<file path="src/rtl/hwterm_pkg.sv">
// hwterm_pkg: types, constants and small helpers shared by the hardware
// terminal blocks (UART receiver state encoding, default bit timing).
package hwterm_pkg;

  localparam int UART_DEFAULT_CLKS_PER_BIT = 104;

  typedef enum logic [2:0] {
    IDLE      = 3'd0,
    START     = 3'd1,
    DATA      = 3'd2,
    PARITY    = 3'd3,
    STOP      = 3'd4,
    WAIT_IDLE = 3'd5
  } uart_rx_state_t;

  // 2-of-3 vote used for mid-bit sampling
  function automatic logic maj3(input logic a, input logic b, input logic c);
    return (a & b) | (a & c) | (b & c);
  endfunction

  // Even parity: data bits and parity bit must XOR to zero
  function automatic logic even_parity_ok(input logic [7:0] data, input logic par);
    return ~(^{data, par});
  endfunction

endpackage

</file>
<file path="src/rtl/uart_rx_sync2.sv">
// sync2: generic two-flop synchroniser for asynchronous pin inputs.
// Both stages reset to RST_VAL so an idle-high line does not look like
// activity straight out of reset.
module sync2 #(
  parameter logic RST_VAL = 1'b1
) (
  input  logic clk,
  input  logic rst,
  input  logic d,
  output logic q
);

  logic meta;

  // two-stage capture of the asynchronous input
  always_ff @(posedge clk) begin
    if (rst) begin
      meta <= RST_VAL;
      q    <= RST_VAL;
    end else begin
      meta <= d;
      q    <= meta;
    end
  end

endmodule

</file>
<file path="src/rtl/uart_rx.sv">
// uart_rx: 8-bit serial receiver, LSB first, one stop bit, idle-high line.
// The line is synchronised, every bit is 2-of-3 voted around mid-bit and
// results leave as registered one-cycle strobes.
// Optional feature macro: UART_RX_PARITY_EN adds an even-parity bit
// between the data bits and the stop bit (default build is 8N1).
module uart_rx
  import hwterm_pkg::*;
#(
  parameter int CLKS_PER_BIT = UART_DEFAULT_CLKS_PER_BIT
) (
  input  logic       clk,
  input  logic       rst,
  input  logic       i_rx,
  output logic [7:0] o_byte,
  output logic       o_byte_v,
  output logic       o_frame_err,
  output logic       o_break,
  output logic       o_parity_err,
  output logic       o_busy
);

  localparam int CW = $clog2(CLKS_PER_BIT);
  localparam int H  = CLKS_PER_BIT / 2;

  localparam logic [CW-1:0] CNT_ZERO = CW'(0);
  localparam logic [CW-1:0] CNT_ONE  = CW'(1);
  localparam logic [CW-1:0] CNT_S0   = CW'(H - 1);
  localparam logic [CW-1:0] CNT_S1   = CW'(H);
  localparam logic [CW-1:0] CNT_MAJ  = CW'(H + 1);
  localparam logic [CW-1:0] CNT_END  = CW'(CLKS_PER_BIT - 1);

`ifdef UART_RX_PARITY_EN
  localparam uart_rx_state_t AFTER_DATA = PARITY;
`else
  localparam uart_rx_state_t AFTER_DATA = STOP;
`endif

  uart_rx_state_t state, state_next;

  logic          rx_s;
  logic [CW-1:0] cnt, cnt_next, cnt_inc;
  logic [2:0]    idx, idx_next;
  logic [7:0]    shreg, shreg_next;
  logic          samp0, samp0_next;
  logic          samp1, samp1_next;
  logic          maj, at_maj, at_end;
  logic          par_good;

  logic [7:0]    byte_next;
  logic          byte_v_next, frame_err_next, break_next, parity_err_next, busy_next;

`ifdef UART_RX_PARITY_EN
  logic par, par_next;
  assign par_good = even_parity_ok(shreg, par);
`else
  assign par_good = 1'b1;
`endif

  sync2 #(.RST_VAL(1'b1)) u_sync (
    .clk (clk),
    .rst (rst),
    .d   (i_rx),
    .q   (rx_s)
  );

  // third vote comes straight from the line in the evaluation cycle
  assign maj     = maj3(samp0, samp1, rx_s);
  assign at_maj  = (cnt == CNT_MAJ);
  assign at_end  = (cnt == CNT_END);
  assign cnt_inc = at_end ? CNT_ZERO : (cnt + CNT_ONE);

  // state register
  always_ff @(posedge clk) begin
    if (rst) begin
      state <= IDLE;
    end else begin
      state <= state_next;
    end
  end

  // next-state decision
  always_comb begin
    state_next = state;
    case (state)
      IDLE: begin
        if (!rx_s) state_next = START;
        else       state_next = IDLE;
      end
      START: begin
        if (at_maj && maj) state_next = IDLE;
        else if (at_end)   state_next = DATA;
        else               state_next = START;
      end
      DATA: begin
        if (at_end && (idx == 3'd7)) state_next = AFTER_DATA;
        else                         state_next = DATA;
      end
`ifdef UART_RX_PARITY_EN
      PARITY: begin
        if (at_end) state_next = STOP;
        else        state_next = PARITY;
      end
`endif
      STOP: begin
        if (at_maj) state_next = maj ? IDLE : WAIT_IDLE;
        else        state_next = STOP;
      end
      WAIT_IDLE: begin
        if (rx_s) state_next = IDLE;
        else      state_next = WAIT_IDLE;
      end
      default: state_next = IDLE;
    endcase
  end

  // datapath and strobe values for the next cycle
  always_comb begin
    cnt_next        = cnt_inc;
    idx_next        = idx;
    shreg_next      = shreg;
    samp0_next      = (cnt == CNT_S0) ? rx_s : samp0;
    samp1_next      = (cnt == CNT_S1) ? rx_s : samp1;
`ifdef UART_RX_PARITY_EN
    par_next        = par;
`endif
    byte_next       = o_byte;
    byte_v_next     = 1'b0;
    frame_err_next  = 1'b0;
    break_next      = 1'b0;
    parity_err_next = 1'b0;
    case (state)
      IDLE: begin
        idx_next = 3'd0;
        // the detection cycle itself is cnt = 0 of the start bit
        if (!rx_s) cnt_next = CNT_ONE;
        else       cnt_next = CNT_ZERO;
      end
      START: begin
        idx_next = 3'd0;
        if (at_maj && maj) cnt_next = CNT_ZERO;
        else               cnt_next = cnt_inc;
      end
      DATA: begin
        if (at_maj) shreg_next[idx] = maj;
        else        shreg_next = shreg;
        if (at_end) idx_next = idx + 3'd1;
        else        idx_next = idx;
      end
`ifdef UART_RX_PARITY_EN
      PARITY: begin
        if (at_maj) par_next = maj;
        else        par_next = par;
      end
`endif
      STOP: begin
        if (at_maj) begin
          cnt_next = CNT_ZERO;
          if (maj) begin
            if (par_good) begin
              byte_next   = shreg;
              byte_v_next = 1'b1;
            end else begin
              parity_err_next = 1'b1;
            end
          end else begin
            frame_err_next = 1'b1;
            break_next     = (shreg == 8'h00);
          end
        end else begin
          cnt_next = cnt_inc;
        end
      end
      WAIT_IDLE: begin
        cnt_next = CNT_ZERO;
      end
      default: begin
        cnt_next = CNT_ZERO;
        idx_next = 3'd0;
      end
    endcase
    busy_next = (state_next != IDLE);
  end

  // bit timing, index, shift register and vote samples
  always_ff @(posedge clk) begin
    if (rst) begin
      cnt   <= CNT_ZERO;
      idx   <= 3'd0;
      shreg <= 8'h00;
      samp0 <= 1'b1;
      samp1 <= 1'b1;
`ifdef UART_RX_PARITY_EN
      par   <= 1'b0;
`endif
    end else begin
      cnt   <= cnt_next;
      idx   <= idx_next;
      shreg <= shreg_next;
      samp0 <= samp0_next;
      samp1 <= samp1_next;
`ifdef UART_RX_PARITY_EN
      par   <= par_next;
`endif
    end
  end

  // registered outputs
  always_ff @(posedge clk) begin
    if (rst) begin
      o_byte       <= 8'h00;
      o_byte_v     <= 1'b0;
      o_frame_err  <= 1'b0;
      o_break      <= 1'b0;
      o_parity_err <= 1'b0;
      o_busy       <= 1'b0;
    end else begin
      o_byte       <= byte_next;
      o_byte_v     <= byte_v_next;
      o_frame_err  <= frame_err_next;
      o_break      <= break_next;
      o_parity_err <= parity_err_next;
      o_busy       <= busy_next;
    end
  end

endmodule

</file>
<file path="config.mk">
export PLATFORM = asap7
export DESIGN_NAME = uart_rx
export DESIGN_NICKNAME = d
export VERILOG_FILES = /design/src/rtl/hwterm_pkg.sv /design/src/rtl/uart_rx_sync2.sv /design/src/rtl/uart_rx.sv
export SDC_FILE = /design/constraint.sdc
export NUM_CORES = 1
export LEC_CHECK = 0
export BUFFER_PORTS_ARGS = -buffer_cell BUFx3_ASAP7_75t_R
export CORE_MARGIN = 0.75
export CORE_UTILIZATION = 55
export CORNER = TC
export CTS_CLUSTER_DIAMETER = 5
export DETAILED_ROUTE_END_ITERATION = 10
export PLACE_DENSITY = 0.76
export SKIP_LAST_GASP = 1
export SLEW_MARGIN = 40
export SYNTH_ARGS = -nofsm -noshare
export SYNTH_HDL_FRONTEND = slang
export SYNTH_HIERARCHICAL = 1
export SYNTH_MINIMUM_KEEP_SIZE = 0
export SYNTH_SLANG_ARGS = --single-unit
</file>
<file path="constraint.sdc">
# times in ps, capacitances in fF
create_clock -name clk -period 330 [get_ports clk]
set_input_delay 33 -clock clk [delete_from_list [all_inputs] [get_ports clk]]
set_output_delay 33 -clock clk [all_outputs]
set_load 10 [all_outputs]
</file>
==> results of run 1 <==
routing by layer:
| layer | part of all wire | GRT usage |
|---|---|---|
| M2 | 0.39 | 0.155 |
| M4 | 0.061 | 0.0237 |
| M7 | 0 | 0 |
| M5 | 0.022 | 0.0236 |
| M3 | 0.52 | 0.163 |
| M6 | 0 | 0 |
repair_timing:
item / in CTS / in global routing
setup endpoints to repair: 0 / 0
hold buffers: 2 / 0
endpoints found under the hold margin: 5 / 0
logic make-up after synthesis:
family                   after synthesis  share of synthesized area
XOR/XNOR                               4                     0.0236
AND/OR/NAND/NOR                       76                      0.265
flip-flops                            37                      0.397
buffers and inverters                 52                      0.106
AO/OA/AOI/OAI                         45                      0.192
other                                  1                    0.00161
adder cells (fa/ha/maj)                3                     0.0145
state kept, by name, indices dropped and copies added, names as in the netlist:
name / flops
o_byte_v: 1
u_sync/q: 1
o_break: 1
state: 3
o_byte: 8
u_sync/meta: 1
cnt: 7
idx: 3
shreg: 8
samp0: 1
o_frame_err: 1
samp1: 1
o_busy: 1
cells in the final DEF, fill, tap and decap left out, types with 2 or more instances in the layout:
cell type  Yosys  layout
INVx1         38      38
DFFHQNx1      37      37
BUFx3          2      21
NAND2x1       20      20
OA211x2       20      20
OR3x1         15      15
OR5x1          8       8
AND2x2         8       8
BUFx2          8       8
AO21x1         7       7
AND3x1         7       7
OA21x2         7       7
AND4x1         5       5
OAI21x1        5       5
OR2x2          3       3
NOR2x1         3       3
MAJx2          3       3
OR4x1          2       2
OA31x2         2       2
AO221x1        2       2
AND3x2         2       2
XOR2x2         2       2
XNOR2x2        2       2
AOI21x1        2       2
BUFx10         0       2
worst max-delay path, cell delays in order (launching register included):
cell and delay [ps]:
DFFHQNx1 69, OR2x2 34, OR5x1 51, BUFx3 29
OR4x1 52, OAI21x1 17, AND3x2 29
per-stage QoR:
| stage | hold slack (ps) | worst slack (ps) | power [mW] | cells | cell area (um2) |
|---|---|---|---|---|---|
| global placement | 51.5 | 43.3 | 0.149 | 276 | 29.3 |
| floorplan | 32.9 | 37.4 | 0.148 | 218 | 27.1 |
| detailed placement | 51.9 | 40.3 | 0.149 | 276 | 29.3 |
| finish | 7.65 | 35.8 | 0.231 | 286 | 30.3 |
| global route | 6.34 | 27.8 | 0.235 | 286 | 30.3 |
| CTS | 6.63 | 37.7 | 0.231 | 286 | 30.3 |
power breakdown:
group,switching (mW),internal [mW],total [mW]
registers,0.000716,0.132,0.133
logic,0.00655,0.00402,0.0106
clock network,0.0433,0.0436,0.0869
total,0.0506,0.180,0.231
worst paths after layout:
check / to / slack, ps / cells past startpoint
setup / recovery: shreg[3] / 36 / 6
hold / removal: idx[0] / 8 / 3
setup reg to reg: shreg[3] / 36 / 6
hold reg to reg: u_sync/q / 51 / 1
final cells by class:
| type | count | area share |
|---|---|---|
| Clock buffer | 8 | 0.0279 |
| Inverter | 39 | 0.0568 |
| Multi-Input combinational cell | 128 | 0.444 |
| Sequential cell | 37 | 0.356 |
| Tap cell | 50 | 0.0482 |
| Tie cell | 1 | 0.00145 |
| Timing Repair Buffer | 23 | 0.0655 |
==> run_results.csv, run 1 <==
group,metric,value,unit
synth,ys_seq_area_frac,0.397,
min_path,worstHoldPathType,"primary input to register",
clock_network,numClockSinks,37,
setup_path,crit_start,"cnt[5]",
detailed_routing,drtPass1Iterations,3,
layout,multi_input_area,13.4,um2
timing,setup_tns,0,ps
power,power_density,7620,mW/mm2
detailed_routing,wl,410,um
clock_network,cts_max_level,2,
place,gp_congestion,0.516,
synth,synth.most_common_cell,"INVx1",
layout,seqCellArea,10.8,um2
setup_path,r2r_start,"cnt[5]",
floorplan,start_util,0.577,
floorplan,num_rows,25,
synth,syn_area_per_cell,0.125,um2
setup_path,worstSetupPathType,"register to register",
global_routing,overflow,0,
clock_network,cts.repair.resized,0,
synth,ys_warn_count,33,
floorplan,core_area,47.0,um2
detailed_routing,wl_m4,25,um
clock_network,cts_setup_buffers,0,
synth,yosys_most_used_dff,"DFFHQNx1",
synth,synthArstFlopShare,0,
floorplan,die_area,72.7,um2
layout,n_antenna_cell,0,
timing,hold_viol_final,0,
global_routing,gr-usage-all-layers,0.0756,
detailed_routing,drc,0,
detailed_routing,drt-m2-wl,160,um
detailed_routing,vias_per_cell,6.34,
timing,finalCriticalPeriod,294,ps
setup_path,cp-end-kind,"register",
synth,yosysTopAreaCell,"DFFHQNx1",
layout,nFillCells,256,
power,p_leak,30.2,nW
clock_network,numCtsBuffers,5,
timing,worst_pin_slew,89.0,ps
place,dp_hpwl,306,um
global_routing,grt_pass1_vias,1641,
setup_path,arrival,335,ps
synth,syn_area,27.1,um2
layout,synthToLayoutAreaGrowth,11.5,%
clock_network,clk_pin_slew_worst_paths,35,ps
timing,finalSetupViolCount,0,
synth,synth.top_cell.area_share,0.397,
synth,synthCells,218,
outcome,outcome,"finished, final reports clean",
global_routing,grt_pass1_wl,672,um
run,maxCapViolations,0,
layout,drive_gt1_frac,0.352,
detailed_routing,m3WireLength,214,um
detailed_routing,vias,1814,
synth,synth_seq_cells,37,
floorplan,die-height,8.53,um
timing,period_share,0.892,
synth,synth_cell_types,31,
synth,ys_top_cells_by_count,"38 x INVx1, 37 x DFFHQNx1, 20 x NAND2x1, 20 x OA211x2, 15 x OR3x1",
min_path,min-delay-start,"rst",
timing,final.setup_skew,5.11,ps
global_routing,grt_max_degree,17,
power,peakVddDrop,1420,uV
detailed_routing,routedWlPerCell,1.43,um
setup_path,critPathMaxFanout,11,
layout,fin_util,0.644,
timing,max_slew_margin,0.722,
clock_network,cts_buffer_depth,2,
timing,clock.fmax,3400,MHz
setup_path,cp.required,370,ps
clock_network,clk_latency,53,ps
setup_path,cp-start-kind,"register",
synth,synth_fp_nets,221,
detailed_routing,drt-initial-drc-count,60,
clock_network,root_buffer,"BUFx2",
place,portBuffers,14,
layout,nets,238,
floorplan,io_pins,16,
timing,rsz0062_at_grt,"false",
detailed_routing,ant_nets,0,
clock_network,tritoncts,"done",
floorplan,die_w,8.53,um
timing,slew_violations,0,
synth,synth_area_leaders,"DFFHQNx1 40%, OA211x2 8.6%, NAND2x1 6.4%, INVx1 6.1%, OR3x1 4.8%",
Power figures use the tool's default switching activity.
==> run 2, diff against run 1 <==
--- a/config.mk
+++ b/config.mk
@@ -6,7 +6,7 @@
 export NUM_CORES = 1
 export LEC_CHECK = 0
 export BUFFER_PORTS_ARGS = -buffer_cell BUFx3_ASAP7_75t_R
-export CORE_MARGIN = 0.75
+export CORE_MARGIN = 2.5
 export CORE_UTILIZATION = 55
 export CORNER = TC
 export CTS_CLUSTER_DIAMETER = 5
==> run 2 against run 1 <==
Against the previous run: critical path depth shrank 1; cell area shrank 1.6%; count of clock-buffer cells in the layout shrank 1; critical endpoint is now idx[2].
==> run_results.csv, run 2 (synthesis results as in run 1) <==
group,metric,value,unit
outcome,outcome,"finished, final reports clean",
floorplan,die_w,12.0,um
setup_path,r2r_start,"cnt[1]",
setup_path,ff2ff_setup_slack,33,ps
global_routing,grt_pass1_wl,738,um
setup_path,critPathTopFamily,"simple AND/OR/NAND/NOR gates",
timing,clock.fmax,3370,MHz
detailed_routing,drt-m2-wl,170,um
layout,final_common_cell,"INVx1",
global_routing,grt_max_degree,25,
detailed_routing,m3WireLength,229,um
timing,period_share,0.900,
setup_path,crit_start,"cnt[1]",
timing,finalCriticalPeriod,297,ps
clock_network,cts_max_level,2,
timing,hold_viol_final,0,
clock_network,root_buffer,"BUFx2",
detailed_routing,ant_nets,0,
min_path,min-delay-start,"rst",
place,gp_congestion,0.496,
layout,nets,235,
setup_path,critPathMaxFanout,9,
clock_network,clk_pin_slew_worst_paths,33,ps
layout,synthToLayoutAreaGrowth,9.72,%
setup_path,max_stage_delay,79,ps
setup_path,worstSetupPathType,"register to register",
floorplan,core_area,47.0,um2
clock_network,numCtsBuffers,5,
layout,final_cells,283,
layout,multi_input_area,13.4,um2
global_routing,overflow,0,
min_path,min_delay_path_depth,3,
floorplan,die_area,145,um2
min_path,worstHoldPathType,"primary input to register",
detailed_routing,routedWlPerCell,1.57,um
clock_network,cts.repair.resized,0,
setup_path,crit_chain,"OR3x1 -> OR5x1 -> NAND2x1 -> AND4x1 -> OA21x2",
floorplan,start_util,0.577,
timing,slew_violations,0,
detailed_routing,vias,1826,
power,finalPower,212,uW
timing,worst_pin_slew,140,ps
floorplan,num_rows,25,
global_routing,grt_pass1_vias,1676,
detailed_routing,vias_per_cell,6.45,
setup_path,cp-end-kind,"register",
timing,final.setup_skew,5.11,ps
min_path,min_to,"idx[1]",
setup_path,worstRegToRegCells,5,
layout,seqCellArea,10.8,um2
timing,finalSetupViolCount,0,
power,power_density,7120,mW/mm2
clock_network,clk_latency,53,ps
layout,drive_gt1_frac,0.343,
layout,mostFrequentLayoutCells,"38 x INVx1, 37 x DFFHQNx1, 20 x NAND2x1, 20 x OA211x2, 18 x BUFx3",
detailed_routing,drc,0,
layout,reg_top3,"o_byte (8), shreg (8), cnt (7)",
timing,rsz0062_at_grt,"false",
setup_path,arrival,340,ps
clock_network,numClockSinks,37,
floorplan,die-height,12.0,um
power,peakVddDrop,1660,uV
detailed_routing,wl_m4,37,um
place,portBuffers,14,
power,p_leak,29.3,nW
floorplan,io_pins,16,
detailed_routing,wl,445,um
layout,fin_util,0.633,
detailed_routing,drtPass1Iterations,3,
global_routing,gr-usage-all-layers,0.0378,
timing,setup_tns,0,ps
timing,setup_slack,33.0,ps
timing,max_slew_margin,0.562,
clock_network,tritoncts,"done",
place,dp_slack,34.4,ps
place,dp_hpwl,325,um
clock_network,cts_buffer_depth,2,
setup_path,r2r-end,"idx[2]",
setup_path,cp.required,373,ps
layout,nFillCells,263,
place,dp_cells,273,
run,maxCapViolations,0,
layout,n_antenna_cell,0,
setup_path,path_buf_inv,0,
detailed_routing,drt-initial-drc-count,53,
setup_path,cpMaxStageDelayCell,"OR5x1",
setup_path,cp-start-kind,"register",
run 2: cell count changes in the layout (fill, tap and decap cells not counted), sizes merged:
cell and change:
INV +1, BUF -4
run 2: layout make-up:
type	instances	area share
multi-input combinational	128	0.451
sequential	37	0.362
timing repair buffer	20	0.0578
inverter	39	0.0578
tap	50	0.0489
clock buffer	7	0.0186
clock inverter	1	0.00245
tie	1	0.00147
run 2: per-stage QoR:
| stage | hold slack, ps | cell area [um2] |
|---|---|---|
| 2_1_floorplan | 32.9 | 27.1 |
| 3_3_place_gp | 50.0 | 29.0 |
| 3_5_place_dp | 50.7 | 29.0 |
| 4_1_cts | 7.78 | 29.8 |
| 5_1_grt | 8.20 | 29.8 |
| 6_report | 9.31 | 29.8 |
run 2: what timing repair did:
action                    in CTS  in global routing
hold buffers                   2                  0
setup buffers                  0                  0
hold endpoints to repair       5                  0
run 2: worst min-delay path, delay by kind of cell:
| family | cells | cell delay [ps] |
|---|---|---|
| buffers and inverters | 2 | 36 |
| AO/OA/AOI/OAI | 1 | 10 |
run 2: worst max-delay path by stage:
stage | depth (start not counted) | end | slack, ps
3_5_place_dp | 5 | idx[2] | 34
6_report | 5 | idx[2] | 33
3_3_place_gp | 6 | shreg[0] | 40
4_1_cts | 5 | idx[2] | 33
2_1_floorplan | 7 | o_byte[7] | 37
5_1_grt | 5 | idx[2] | 24
run 2: routing by layer:
metal,track usage,part of all wire,vias to the layer above
M5,0.00938,0.018,0
M3,0.0799,0.51,75
M2,0.0774,0.38,968
M6,0,0,0
M7,0,0,-
M1,-,-,766
M4,0.0151,0.083,17
run 2: report_power, final:
group          internal (mW)  total [mW]  switching [mW]
sequential             0.132       0.133        0.000760
combinational        0.00378      0.0103         0.00654
clock                 0.0251      0.0684          0.0433
total                  0.161       0.212          0.0506
==> run 3, diff against run 2 <==
==> constraint.sdc (replaced) <==
# times in ps, capacitances in fF
create_clock -name clk -period 330 [get_ports clk]
set_input_delay 16.5 -clock clk [delete_from_list [all_inputs] [get_ports clk]]
set_output_delay 16.5 -clock clk [all_outputs]
set_load 0.5 [all_outputs]
==> run 3 against run 2 <==
Against the previous run: sequential cell count unchanged; global-route usage about the same; combinational power decreased by 7%; clock power about the same; critical endpoint unchanged; highest routed layer unchanged.
==> run_results.csv, run 3 (synthesis results as in run 1) <==
group,metric,value,unit
outcome,outcome,"finished, final reports clean",
floorplan,start_util,0.577,
global_routing,grt_pass1_wl,744,um
clock_network,root_buffer,"BUFx2",
timing,max_slew_margin,0.555,
setup_path,critPathTopFamily,"simple AND/OR/NAND/NOR gates",
floorplan,die_area,145,um2
layout,drive_gt1_frac,0.352,
timing,whs,15.8,ps
clock_network,numClockSinks,37,
clock_network,cts_max_level,2,
setup_path,path_buf_inv,0,
global_routing,top_usage_layer,"M3",
clock_network,tritoncts,"done",
detailed_routing,wl,449,um
floorplan,core_area,47.0,um2
global_routing,gr-usage-all-layers,0.0381,
layout,synthToLayoutAreaGrowth,10.5,%
global_routing,grt_use_m4,0.0151,
global_routing,m3_usage,0.0799,
setup_path,cpMaxStageDelayCell,"OR5x1",
layout,reg_top3,"o_byte (8), shreg (8), cnt (7)",
global_routing,grt_pass1_vias,1687,
timing,hold_viol_final,0,
detailed_routing,drt-initial-drc-count,40,
min_path,min-delay-start,"rst",
detailed_routing,drc,0,
min_path,worstHoldPathType,"primary input to register",
timing,clock.fmax,3360,MHz
timing,finalSetupViolCount,0,
power,power_density,7050,mW/mm2
min_path,min_to,"samp0",
detailed_routing,routedWlPerCell,1.57,um
setup_path,ff2ff_setup_slack,33,ps
floorplan,num_rows,25,
setup_path,critPathMaxFanout,9,
setup_path,cp-start-kind,"register",
setup_path,worstRegToRegCells,5,
layout,nets,238,
clock_network,clk_latency,54,ps
layout,mostFrequentLayoutCells,"38 x INVx1, 37 x DFFHQNx1, 20 x NAND2x1, 20 x OA211x2, 18 x BUFx3",
setup_path,crit_chain,"OR3x1 -> OR5x1 -> NAND2x1 -> AND4x1 -> OA21x2",
detailed_routing,vias_per_cell,6.41,
setup_path,r2r_start,"cnt[1]",
run,maxCapViolations,0,
detailed_routing,vias,1834,
setup_path,max_stage_delay,80,ps
floorplan,die_w,12.0,um
setup_path,cp.required,374,ps
timing,final.setup_skew,5.38,ps
timing,finalCriticalPeriod,297,ps
global_routing,overflow,0,
power,peakVddDrop,1670,uV
detailed_routing,m3WireLength,229,um
layout,n_antenna_cell,0,
detailed_routing,ant_nets,0,
timing,rsz0062_at_grt,"false",
setup_path,worstSetupPathType,"register to register",
timing,period_share,0.901,
floorplan,die-height,12.0,um
global_routing,grt_max_degree,25,
setup_path,arrival,341,ps
timing,slew_violations,0,
clock_network,numCtsBuffers,5,
layout,final_common_cell,"INVx1",
setup_path,r2r-end,"idx[2]",
place,dp_hpwl,325,um
floorplan,io_pins,16,
timing,setup_tns,0,ps
detailed_routing,wl_m4,35,um
place,gp_congestion,0.496,
clock_network,cts_buffer_depth,2,
timing,worst_pin_slew,142,ps
detailed_routing,drtPass1Iterations,3,
min_path,min_delay_path_depth,4,
global_routing,m2_usage,0.0788,
power,p_leak,29.5,nW
place,portBuffers,14,
setup_path,cp-end-kind,"register",
detailed_routing,drt-m2-wl,176,um
clock_network,clk_pin_slew_worst_paths,33,ps
## run 3: changes by cell type in the layout (fill, tap and decap cells not counted), sizes merged
cell,before,now
BUF,27,30
## run 3: through the flow
stage / setup WS [ps] / utilization / instances / instance area, um2 / power [mW]
final: 32.6 / 0.638 / 286 / 30.0 / 0.212
after floorplan: 37.4 / - / 218 / 27.1 / 0.147
after global placement: 40.0 / 0.617 / 273 / 29.0 / 0.148
after detailed placement: 34.4 / 0.617 / 273 / 29.0 / 0.148
after CTS: 33.1 / 0.638 / 286 / 30.0 / 0.212
after global routing: 24.1 / 0.638 / 286 / 30.0 / 0.217
## run 3: metal layers
| layer | vias to the layer above | share of wire |
|---|---|---|
| M7 | - | 0 |
| M6 | 0 | 0 |
| M5 | 0 | 0.018 |
| M4 | 14 | 0.078 |
| M3 | 76 | 0.51 |
| M2 | 972 | 0.39 |
| M1 | 772 | - |
## run 3: repair_timing
action | 4_1_cts | 5_1_grt
hold endpoints to repair | 7 | 0
setup buffers | 0 | 0
endpoints found under the setup margin | 0 | 0
hold buffers | 5 | 0
gates resized for setup | 0 | 0
## run 3: cell type report
class	instances	area [um2]
clock inverter	1	0.0729
tap	50	1.46
fill	260	17.0
tie	1	0.0437
timing repair buffer	23	1.94
clock buffer	7	0.554
inverter	39	1.72
multi-input combinational	128	13.4
sequential	37	10.8
## run 3: worst register-to-register path, delay by kind of cell (launching register included)
family | cells | stage delay [ps]
AND/OR/NAND/NOR | 4 | 197
AO/OA/AOI/OAI | 1 | 21
flip-flops | 1 | 71
## run 3: worst max path at each step
stage	end	depth (start not counted)	startpoint	slack (ps)
finish	idx[2]	5	cnt[1]	33
global route	idx[2]	5	cnt[1]	24
CTS	idx[2]	5	cnt[1]	33
detailed placement	idx[2]	5	cnt[1]	34
global placement	shreg[0]	6	cnt[5]	40
floorplan	o_byte[7]	7	cnt[4]	37
## run 3: power breakdown
| part | total, mW | internal (mW) | switching, mW | leakage, nW |
|---|---|---|---|---|
| registers | 0.133 | 0.132 | 0.000761 | 8.09 |
| clock network | 0.0687 | 0.0251 | 0.0436 | 0.622 |
| logic | 0.00955 | 0.00421 | 0.00532 | 20.8 |
